File: src/rtl/box_datapath.sv
// Box position/direction state plus a SIZE x SIZE row-major pixel walker feeding the VGA adapter.
// All outputs are registered one cycle behind the pixel counter; there is no backpressure.
module box_datapath #(
  parameter int          SIZE   = 4,
  parameter int          X_MAX  = 160,
  parameter int          Y_MAX  = 120,
  parameter int          X_INIT = 78,
  parameter int          Y_INIT = 10,
  parameter logic [2:0]  COLOUR = 3'b111
) (
  input  logic       clk,
  input  logic       reset_n,
  input  logic       datapath_en,
  input  logic [1:0] op,
  input  logic       plot,
  input  logic       load_coord,
  input  logic       move_en,
  input  logic [1:0] steer,
  output logic [7:0] x_out,
  output logic [6:0] y_out,
  output logic [2:0] colour_out,
  output logic       plot_out,
  output logic       done,
  output logic       touch_edge
);

  localparam int         LOG  = $clog2(SIZE);
  localparam int         CW   = 2 * LOG;
  localparam logic [7:0] XLIM = 8'(X_MAX - SIZE);
  localparam logic [6:0] YLIM = 7'(Y_MAX - SIZE);

  logic [7:0]    x_reg, x_nxt;
  logic [6:0]    y_reg, y_nxt;
  logic          dir_x, dir_x_nxt;
  logic          dir_y, dir_y_nxt;
  logic [CW-1:0] cnt;
  logic [LOG-1:0] dx, dy;
  logic [2:0]    colour_sel;
  logic          step;

  assign dx   = cnt[LOG-1:0];
  assign dy   = cnt[CW-1:LOG];
  // Position is frozen while a walk is in progress.
  assign step = load_coord & ~datapath_en;

  always_comb begin
    colour_sel = 3'b000;
    case (op)
      2'b00:   colour_sel = COLOUR;
      2'b10:   colour_sel = 3'b100;
      default: colour_sel = 3'b000;
    endcase
  end

  always_comb begin
    x_nxt     = x_reg;
    y_nxt     = y_reg;
    dir_x_nxt = dir_x;
    dir_y_nxt = dir_y;
    if (step) begin
      if (dir_x) begin
        if (x_reg == XLIM) begin
          dir_x_nxt = 1'b0;
          x_nxt     = x_reg - 8'd1;
        end else begin
          x_nxt = x_reg + 8'd1;
        end
      end else if (x_reg == 8'd0) begin
        dir_x_nxt = 1'b1;
        x_nxt     = x_reg + 8'd1;
      end else begin
        x_nxt = x_reg - 8'd1;
      end
      if (dir_y) begin
        if (y_reg == YLIM) begin
          dir_y_nxt = 1'b0;
          y_nxt     = y_reg - 7'd1;
        end else begin
          y_nxt = y_reg + 7'd1;
        end
      end else if (y_reg == 7'd0) begin
        dir_y_nxt = 1'b1;
        y_nxt     = y_reg + 7'd1;
      end else begin
        y_nxt = y_reg - 7'd1;
      end
    end
    // Steering overrides the bounce direction; the step above used the old dir_x.
    if (move_en) begin
      case (steer)
        2'b01:   dir_x_nxt = 1'b0;
        2'b10:   dir_x_nxt = 1'b1;
        default: ;
      endcase
    end
  end

  always_ff @(posedge clk or negedge reset_n) begin
    if (!reset_n) begin
      x_reg      <= 8'(X_INIT);
      y_reg      <= 7'(Y_INIT);
      dir_x      <= 1'b1;
      dir_y      <= 1'b1;
      touch_edge <= 1'b0;
    end else begin
      x_reg <= x_nxt;
      y_reg <= y_nxt;
      dir_x <= dir_x_nxt;
      dir_y <= dir_y_nxt;
      if (step && (y_nxt == YLIM)) touch_edge <= 1'b1;
    end
  end

  always_ff @(posedge clk or negedge reset_n) begin
    if (!reset_n) begin
      cnt        <= '0;
      x_out      <= 8'd0;
      y_out      <= 7'd0;
      colour_out <= 3'b000;
      plot_out   <= 1'b0;
      done       <= 1'b0;
    end else begin
      cnt        <= datapath_en ? cnt + 1'b1 : '0;
      x_out      <= x_reg + {{(8-LOG){1'b0}}, dx};
      y_out      <= y_reg + {{(7-LOG){1'b0}}, dy};
      colour_out <= colour_sel;
      plot_out   <= plot & datapath_en;
      done       <= datapath_en & (&cnt);
    end
  end

endmodule

File: config.mk
export PLATFORM = ihp-sg13g2
export DESIGN_NAME = box_datapath
export DESIGN_NICKNAME = d
export VERILOG_FILES = /design/src/rtl/box_datapath.sv
export SDC_FILE = /design/constraint.sdc
export NUM_CORES = 1
export LEC_CHECK = 0
export ABC_CLOCK_PERIOD_IN_PS = 3090
export BUFFER_PORTS_ARGS = -buffer_cell sg13g2_buf_2
export CORE_MARGIN = 20
export CORE_UTILIZATION = 64
export CTS_BUF_LIST = sg13g2_buf_4
export DETAILED_ROUTE_END_ITERATION = 10
export PLACE_DENSITY = 0.9
export SYNTH_ARGS = -nofsm -noshare
export SYNTH_HDL_FRONTEND = slang
export SYNTH_SLANG_ARGS = --single-unit
File: constraint.sdc
create_clock -name clk -period 3.09 [get_ports clk]
set_clock_uncertainty 0.05 [all_clocks]
set_input_delay 0.4635 -clock clk [delete_from_list [all_inputs] [get_ports clk]]
set_output_delay 0.4635 -clock clk [all_outputs]
set_load 0.02 [all_outputs]
==> results of run 1 <==
critical path: cells and delay by family (launching register included):
family	cells	cell delay, ns
flip-flops	1	0.24
AND/OR/NAND/NOR	4	0.56
AO/OA/AOI/OAI	2	0.34
buffers and inverters	1	0.16
where the power goes:
part	internal, W	total, W	switching, W
sequential	0.000931	0.00101	0.0000809
combinational	0.000226	0.000522	0.000296
clock	0.000114	0.000233	0.000119
total	0.00127	0.00177	0.000496
per-stage QoR:
| stage | instances | util, % | worst slack, ns |
|---|---|---|---|
| finish | 297 | 74.3 | 1.61 |
| global route | 297 | 74.3 | 1.50 |
| CTS | 297 | 74.3 | 1.62 |
| detailed placement | 281 | 71.5 | 1.43 |
| global placement | 281 | 71.5 | 1.51 |
| floorplan | 247 | - | 1.76 |
metal layers:
layer / track usage [%] / vias up
Metal5: 0 / -
Metal4: 0.199 / 0
Metal3: 8.83 / 68
Metal2: 20.2 / 803
Metal1: - / 966
path summary, 6_finish.rpt:
path	end	slack (ns)	cells after the start
max in group asynchronous	plot_out$_DFF_PN0_	1.85	4
setup reg to reg	touch_edge$_DFFE_PN0P_	1.61	7
hold / removal	touch_edge$_DFFE_PN0P_	0.24	2
hold reg to reg	touch_edge$_DFFE_PN0P_	0.24	2
setup / recovery	touch_edge$_DFFE_PN0P_	1.61	7
min in group asynchronous	x_out[7]$_DFF_PN0_	0.40	1
final cells by class:
cell class,count,area (sq um)
multi-input combinational,177,1830
sequential,41,2010
clock inverter,7,38.1
inverter,11,61.7
clock buffer,9,131
timing repair buffer,52,432
fill,279,1560
layout by cell type, fill, tap and decap left out, types with 2 or more instances in the layout:
master     n
a21o_1     3
a21oi_1   18
a221oi_1   3
a22oi_1    3
and2_1     6
buf_1     22
buf_2     30
buf_4      9
dfrbpq_1  41
inv_1     17
mux2_1     2
nand2_1   19
nand2b_1  14
nand3_1   10
nand3b_1   3
nand4_1    3
nor2_1    12
nor2b_1   10
nor3_1     8
nor4_1     3
nor4_2     3
o21ai_1   24
or3_1      2
or3_2      2
xnor2_1   17
xor2_1     7
kinds of logic after synthesis:
kind of cell,share of synthesized area (%)
simple gates,22.7
compound gates,11.9
flops,48.1
buf+inv,8.04
xor+xnor,8.35
mux,0.870
==> flow_metrics.env, run 1 <==
export IMPL_clk_pin_slew_ns=0.04
export IMPL_power_density_nw_per_um2=393
export IMPL_cp_arrival_ns=1.53
export IMPL_hp_class="reg -> reg"
export IMPL_grt_ovfl_total=0
export IMPL_numCtsBuffers=9
export IMPL_worst_setup_path_type="reg -> reg"
export IMPL_die_h_um=121
export IMPL_grt_pass1_wl_um=11100
export IMPL_routed_wl_um=6830
export IMPL_insertion_delay_ns=0.23
export IMPL_cts_max_level=3
export IMPL_root_buffer="buf_4"
export IMPL_cts_resized=0
export IMPL_place_gp_congestion=0.490
export IMPL_netlist_instances=247
export IMPL_worstPathCellList="buf_1, nand3b_1, nor2_2, nand2_1, a221oi_1, nand2b_1, o21ai_1"
export IMPL_port_buffers=30
export IMPL_finalSetupViolations=0
export IMPL_design_area_sq_um=4500
export IMPL_timing_rr_start="y_reg[3]$_DFF_PN1_"
export IMPL_syn_avg_cell_area_sq_um=16.9
export IMPL_hold_start="touch_edge$_DFFE_PN0P_"
export IMPL_timing_hold_ws_ns=0.241
export IMPL_crit_required_ns=3.14
export IMPL_ys_top_cells_by_count="dfrbpq_1 (41), o21ai_1 (24), nand2_1 (19), a21oi_1 (18), xnor2_1 (17)"
export IMPL_rsz0062_at_grt="no"
export IMPL_synth_most_common_cell="dfrbpq_1"
export IMPL_synth_area_sq_um=4170
export IMPL_dr_pass1_iters=4
export IMPL_period_needed_ns=1.48
export IMPL_synth_area_top_cells="dfrbpq_1 (48%), xnor2_1 (5.9%), o21ai_1 (5.2%)"
export IMPL_min_period_over_period_pct=48.0
export IMPL_ys_flop_type="dfrbpq_1"
export IMPL_metal4_length_um=396
export IMPL_cap_violations=0
export IMPL_crit_slowest_cell="a221oi_1"
export IMPL_num_vias=1837
export IMPL_syn2layout_area_growth_pct=7.83
export IMPL_status="finished clean"
export IMPL_gr_usage_all_layers_pct=6.94
export IMPL_endpoint_kind="flop"
export IMPL_design_die_area_sq_um=14600
export IMPL_cts_hold_buf=0
export IMPL_critPathLaunchType="flop"
export IMPL_worstMarginPinSlew_ns=0.295
export IMPL_drc=0
export IMPL_place_hpwl_um=5170
export IMPL_grt_pass1_vias=1787
export IMPL_dr_wl_metal3_um=2540
export IMPL_fin_tns_setup_ns=0
export IMPL_ys_types=33
export IMPL_coreArea_sq_um=6060
export IMPL_start_util_pct=68.9
export IMPL_maxUsedRoutingLayer="Metal4"
export IMPL_yosys_warnings=1
export IMPL_syn_nets=257
export IMPL_synth_seq_cells=41
export IMPL_fmax_ghz=0.674
export IMPL_grt_max_degree=9
export IMPL_leakagePower_nw=120
export IMPL_post_cts_setup_buffers=0
export IMPL_fp_dieW_um=121
export IMPL_relSlewSlack_pct=88.2
export IMPL_report_final_slew_viol_count=0
export IMPL_post_dp_cell_area_sq_um=4330
export IMPL_via_per_inst=6.19
export IMPL_final_net_count=302
export IMPL_power_total_w=0.00177
export IMPL_drv_fanout=0
export IMPL_post_drt_wl_per_cell_um=23.0
export IMPL_yosysTopAreaCell="dfrbpq_1"
export IMPL_ir_worst_vdd_mv=4.22
export IMPL_ant_nets=0
export IMPL_drt_iter0_markers=111
export IMPL_grt_antenna_before_repair=0
export IMPL_ys_seq_area_share_pct=48.1
export IMPL_hold_viol=0
export IMPL_pin_count=31
export IMPL_crit_path_start="y_reg[3]$_DFF_PN1_"
export IMPL_row_count=20
export IMPL_crit_fanout=6
export IMPL_cts_sink_count=41
export IMPL_antenna_cells=0
export IMPL_drt_metal2_wl_um=3900
export IMPL_n_tap_cell=0
export IMPL_drive_gt1_share_pct=15.8
export IMPL_slowest_delay_ns=0.25
export IMPL_synth_top_area_share_pct=48.1
export IMPL_cts_tree="built"
export IMPL_cts_max_path_buffers=2
(Power assumes the default switching activity.)
==> inputs of run 2 (changes only) <==
==> config.mk (replaced) <==
export PLATFORM = ihp-sg13g2
export DESIGN_NAME = box_datapath
export DESIGN_NICKNAME = d
export VERILOG_FILES = /design/src/rtl/box_datapath.sv
export SDC_FILE = /design/constraint.sdc
export NUM_CORES = 1
export LEC_CHECK = 0
export ABC_CLOCK_PERIOD_IN_PS = 1400
export BUFFER_PORTS_ARGS = -buffer_cell sg13g2_buf_2
export CORE_MARGIN = 20
export CORE_UTILIZATION = 59
export CTS_BUF_LIST = sg13g2_buf_4
export DETAILED_ROUTE_END_ITERATION = 10
export PLACE_DENSITY = 0.84
export SYNTH_ARGS = -nofsm -noshare
export SYNTH_HDL_FRONTEND = slang
export SYNTH_SLANG_ARGS = --single-unit
==> constraint.sdc (replaced) <==
create_clock -name clk -period 1.4 [get_ports clk]
set_clock_uncertainty 0.05 [all_clocks]
set_input_delay 0.21 -clock clk [delete_from_list [all_inputs] [get_ports clk]]
set_output_delay 0.21 -clock clk [all_outputs]
set_load 0.02 [all_outputs]
==> run 2 against run 1 <==
Compared with the run above: final cell count increased by 2.7%; register-to-register slack got worse by 1.5 ns; maximum frequency increased by 17%; count of clock-buffer cells in the layout unchanged; critical endpoint is now x_out[7]$_DFF_PN0_; routed wire length decreased by 3.5%; clock power increased by 120%; highest routed layer unchanged; die area increased by 5.6%; combinational power increased by 120%; via count decreased by 2.0%; largest power group unchanged.
==> flow_metrics.env, run 2 (synthesis results as in run 1) <==
export IMPL_status="finished clean"
export IMPL_drive_gt1_share_pct=17.0
export IMPL_design_die_area_sq_um=15400
export IMPL_gr_max_usage_layer="Metal2"
export IMPL_crit_required_ns=1.46
export IMPL_report_final_slew_viol_count=0
export IMPL_cp_depth=6
export IMPL_n_tap_cell=0
export IMPL_worst_setup_path_type="reg -> reg"
export IMPL_layout_common_cells="dfrbpq_1 (41), buf_2 (34), buf_1 (25), o21ai_1 (24), nand2_1 (19)"
export IMPL_path_common_cell="nand3_1"
export IMPL_place_gp_congestion=0.493
export IMPL_place_hpwl_um=5140
export IMPL_insertion_delay_ns=0.22
export IMPL_min_period_over_period_pct=90.8
export IMPL_die_h_um=124
export IMPL_cp_arrival_ns=1.33
export IMPL_final_cell_count_no_fill=305
export IMPL_crit_fanout=6
export IMPL_finalSetupViolations=0
export IMPL_drt_iter0_markers=83
export IMPL_timing_rr_start="cnt[1]$_DFF_PN0_"
export IMPL_cap_violations=0
export IMPL_drc=0
export IMPL_gr_usage_metal2_pct=17.1
export IMPL_grt_pass1_wl_um=10700
export IMPL_routed_wl_um=6590
export IMPL_power_density_nw_per_um2=851
export IMPL_cts_resized=0
export IMPL_grt_ovfl_total=0
export IMPL_cts_max_level=3
export IMPL_crit_slowest_cell="dfrbpq_1"
export IMPL_ir_worst_vdd_mv=5.76
export IMPL_leakagePower_nw=151
export IMPL_clk_pin_slew_ns=0.04
export IMPL_slowest_delay_ns=0.26
export IMPL_grt_use_metal3_pct=8.27
export IMPL_numCtsBuffers=9
export IMPL_drv_fanout=0
export IMPL_cp_buffers_inverters=0
export IMPL_num_vias=1801
export IMPL_grt_pass1_vias=1736
export IMPL_antenna_cells=0
export IMPL_cts_sink_count=41
export IMPL_grt_max_degree=9
export IMPL_final_common_cell="dfrbpq_1"
export IMPL_final_net_count=310
export IMPL_cp_top_family="simple AND/OR/NAND/NOR gates"
export IMPL_power_total_w=0.00389
export IMPL_rsz0062_at_grt="no"
export IMPL_endpoint_kind="flop"
export IMPL_gr_usage_all_layers_pct=6.08
export IMPL_worstPathCellList="nand3_1, a21oi_1, nor2b_1, nand3_1, nand2b_1, xnor2_1"
export IMPL_ant_nets=0
export IMPL_timing_rr_end="x_out[7]$_DFF_PN0_"
export IMPL_fmax_ghz=0.787
export IMPL_post_dp_cell_area_sq_um=4370
export IMPL_fin_tns_setup_ns=0
export IMPL_dr_pass1_iters=4
export IMPL_grt_antenna_before_repair=0
export IMPL_pin_count=31
export IMPL_relSlewSlack_pct=89.0
export IMPL_syn2layout_area_growth_pct=9.57
export IMPL_coreArea_sq_um=6630
export IMPL_worstSetupEndpoint="x_out[7]$_DFF_PN0_"
export IMPL_critPathLaunchType="flop"
export IMPL_metal4_usage_pct=0.0907
export IMPL_via_per_inst=5.90
export IMPL_crit_path_start="cnt[1]$_DFF_PN0_"
export IMPL_cts_max_path_buffers=2
export IMPL_design_area_sq_um=4570
export IMPL_period_needed_ns=1.27
export IMPL_hold_viol=0
export IMPL_fp_dieW_um=124
export IMPL_cts_tree="built"
export IMPL_postLayoutCoreUtil_pct=69.0
export IMPL_reg2reg_slack_ns=0.13
export IMPL_post_drt_wl_per_cell_um=21.6
export IMPL_start_util_pct=62.9
export IMPL_placed_cells=285
export IMPL_hp_class="in -> reg"
export IMPL_root_buffer="buf_4"
export IMPL_worstMarginPinSlew_ns=0.276
export IMPL_row_count=21
export IMPL_r2r_cells=6
export IMPL_port_buffers=30
## run 2: cell count changes in the layout (fill, tap and decap cells not counted), sizes merged
cell  previous run  this run
buf             61        69
## run 2: per-stage QoR
step	setup WS, ns	hold slack [ns]
after floorplan	0.269	0.211
after global placement	0.149	0.219
after detailed placement	0.114	0.223
after CTS	0.0897	0.0367
after global routing	0.00138	0.0193
final	0.129	0.0477
## run 2: repair_timing
item / CTS / global route
endpoints found under the setup margin: 0 / 2
hold buffers: 0 / 0
setup buffers: 0 / 4
## run 2: final cells by class
type	count	area [sq um]
clock buffers	9	131
clock inverters	7	38.1
fillers	323	2060
inverters	11	61.7
multi-input cells	177	1830
flip-flops and latches	41	2010
repair buffers	60	504
## run 2: worst register-to-register path, stage by stage (launching register included)
cell and delay [ns]:
dfrbpq_1 0.26, nand3_1 0.10, a21oi_1 0.15, nor2b_1 0.24, nand3_1 0.16, nand2b_1 0.12, xnor2_1 0.09
## run 2: layer usage
| layer | vias to the layer above | share of wire [%] | wire length [um] |
|---|---|---|---|
| Metal2 | 768 | 58 | 3820 |
| Metal4 | 0 | 4.2 | 277 |
| Metal1 | 987 | - | - |
| Metal5 | - | 0 | 0 |
| Metal3 | 46 | 38 | 2490 |
## run 2: how the worst min path moves through the flow
stage | from | endpoint | slack [ns] | cells past startpoint
3_5_place_dp | touch_edge$_DFFE_PN0P_ | touch_edge$_DFFE_PN0P_ | 0.22 | 2
2_1_floorplan | op[0] | colour_out[2]$_DFF_PN0_ | 0.21 | 1
5_1_grt | op[0] | colour_out[2]$_DFF_PN0_ | 0.02 | 2
6_report | op[0] | colour_out[2]$_DFF_PN0_ | 0.05 | 2
3_3_place_gp | touch_edge$_DFFE_PN0P_ | touch_edge$_DFFE_PN0P_ | 0.22 | 2
4_1_cts | op[0] | colour_out[2]$_DFF_PN0_ | 0.04 | 2
## run 2: power by group
group / internal, W / total (W) / switching, W
clock network: 0.000251 / 0.000503 / 0.000252
registers: 0.00206 / 0.00224 / 0.000184
logic: 0.000512 / 0.00115 / 0.000637
==> inputs of run 3 (changes only) <==
--- a/config.mk
+++ b/config.mk
@@ -11,7 +11,8 @@
 export CORE_UTILIZATION = 59
 export CTS_BUF_LIST = sg13g2_buf_4
 export DETAILED_ROUTE_END_ITERATION = 10
-export PLACE_DENSITY = 0.84
+export PLACE_DENSITY = 0.83
+export SKIP_CTS_REPAIR_TIMING = 1
 export SYNTH_ARGS = -nofsm -noshare
 export SYNTH_HDL_FRONTEND = slang
 export SYNTH_SLANG_ARGS = --single-unit
==> run 3 against run 2 <==
Compared with the run above: worst setup slack better by 0.0029 ns; non-clock buffer count fell by 3; routed wire length is 4.2% lower; count of clock-buffer cells in the layout did not move; critical path type unchanged; critical endpoint unchanged; largest cell class unchanged; largest power group unchanged.
==> flow_metrics.env, run 3 (synthesis results as in run 1) <==
export IMPL_num_vias=1765
export IMPL_final_common_cell="dfrbpq_1"
export IMPL_antenna_cells=0
export IMPL_fp_dieW_um=124
export IMPL_insertion_delay_ns=0.23
export IMPL_coreArea_sq_um=6630
export IMPL_port_buffers=30
export IMPL_multi_input_area_sq_um=1830
export IMPL_power_internal_w=0.00281
export IMPL_gr_usage_all_layers_pct=5.87
export IMPL_switching_share_pct=27.3
export IMPL_critPathLaunchType="flop"
export IMPL_cts_max_level=3
export IMPL_final_net_count=307
export IMPL_drc=0
export IMPL_row_count=21
export IMPL_power_density_nw_per_um2=851
export IMPL_routed_wl_um=6320
export IMPL_pin_count=31
export IMPL_relSlewSlack_pct=87.1
export IMPL_cp_buffers_inverters=0
export IMPL_place_hpwl_um=4870
export IMPL_drive_gt1_share_pct=16.9
export IMPL_grt_antenna_before_repair=0
export IMPL_fin_tns_setup_ns=0
export IMPL_post_drt_wl_per_cell_um=20.9
export IMPL_min_period_over_period_pct=90.6
export IMPL_maxUsedRoutingLayer="Metal5"
export IMPL_worstMarginPinSlew_ns=0.323
export IMPL_metal4_length_um=118
export IMPL_via_per_inst=5.84
export IMPL_worstPathCellList="nand3_1, a21oi_1, nor2b_1, nand3_1, nand2b_1, xnor2_1"
export IMPL_cts_sink_count=41
export IMPL_crit_required_ns=1.46
export IMPL_grt_ovfl_total=0
export IMPL_ir_worst_vdd_mv=5.58
export IMPL_worst_setup_path_type="reg -> reg"
export IMPL_clockPowerShare_pct=13.1
export IMPL_crit_slowest_cell="dfrbpq_1"
export IMPL_switchingPower_w=0.00106
export IMPL_clk_pin_slew_ns=0.04
export IMPL_period_needed_ns=1.27
export IMPL_grt_pass1_vias=1791
export IMPL_hp_class="in -> reg"
export IMPL_drv_fanout=0
export IMPL_cts_tree="built"
export IMPL_n_tap_cell=0
export IMPL_cp_arrival_ns=1.33
export IMPL_fmax_ghz=0.789
export IMPL_crit_fanout=7
export IMPL_cap_violations=0
export IMPL_design_die_area_sq_um=15400
export IMPL_grt_max_degree=9
export IMPL_status="finished clean"
export IMPL_numCtsBuffers=9
export IMPL_leakagePower_nw=154
export IMPL_path_common_cell="nand3_1"
export IMPL_endpoint_kind="flop"
export IMPL_hold_viol=0
export IMPL_cp_top_family="simple AND/OR/NAND/NOR gates"
export IMPL_p_comb_share_pct=28.8
export IMPL_ant_nets=0
export IMPL_die_h_um=124
export IMPL_dr_wl_metal3_um=2460
export IMPL_drt_iter0_markers=102
export IMPL_start_util_pct=62.9
export IMPL_register_area_sq_um=2010
export IMPL_syn2layout_area_growth_pct=8.87
export IMPL_rsz0062_at_grt="no"
export IMPL_root_buffer="buf_4"
export IMPL_dr_pass1_iters=4
export IMPL_p_seq_share_pct=58.1
export IMPL_filler_cell_count=324
export IMPL_grt_pass1_wl_um=10300
export IMPL_slowest_delay_ns=0.25
export IMPL_timing_hold_ws_ns=0.0411
export IMPL_cts_max_path_buffers=2
export IMPL_place_gp_congestion=0.494
export IMPL_finalSetupViolations=0
export IMPL_drt_metal2_wl_um=3720
export IMPL_layout_common_cells="dfrbpq_1 (41), buf_2 (34), o21ai_1 (24), buf_1 (23), nand2_1 (19)"
export IMPL_report_final_slew_viol_count=0
[run 3: cell types whose count changed in the layout (fill, tap and decap cells not counted), sizes merged]
cell  before  now
buf       69   66
[run 3: power groups by stage]
stage	registers, W	clock network (W)	logic, W
after floorplan	0.00228	0	0.000898
after global placement	0.00226	0	0.00110
after detailed placement	0.00226	0	0.00111
after CTS	0.00225	0.000526	0.00112
after global routing	0.00228	0.000570	0.00123
final	0.00225	0.000506	0.00111
[run 3: metal layers]
metal,GRT usage [%],up-vias
Metal4,0,2
Metal1,-,979
Metal3,8.36,32
Metal5,0,-
Metal2,16.1,752
[run 3: path summary, 6_finish.rpt]
kind	from	endpoint	slack [ns]	cells past startpoint
min in group asynchronous	reset_n	x_reg[4]$_DFFE_PN0P_	0.17	1
setup / recovery	x_reg[0]$_DFFE_PN0P_	x_out[7]$_DFF_PN0_	0.13	6
hold reg to reg	touch_edge$_DFFE_PN0P_	touch_edge$_DFFE_PN0P_	0.23	2
setup reg to reg	x_reg[0]$_DFFE_PN0P_	x_out[7]$_DFF_PN0_	0.13	6
hold / removal	op[1]	colour_out[1]$_DFF_PN0_	0.04	2
max in group asynchronous	reset_n	x_out[0]$_DFF_PN0_	0.75	3
[run 3: layout make-up]
type / count / area share (%)
Clock buffer: 9 / 2.88
Clock inverter: 7 / 0.839
Inverter: 11 / 1.36
Multi-Input combinational cell: 177 / 40.3
Sequential cell: 41 / 44.2
Timing Repair Buffer: 57 / 10.5
[run 3: per-stage QoR]
step	total power, W	instances	setup WS, ns	utilization (%)	instance area [sq um]
global placement	0.00335	286	0.156	66.0	4370
finish	0.00387	302	0.132	68.5	4540
global route	0.00407	302	0.0230	68.5	4540
detailed placement	0.00338	286	0.121	66.0	4370
floorplan	0.00318	247	0.269	-	4170
CTS	0.00389	302	0.125	68.5	4540
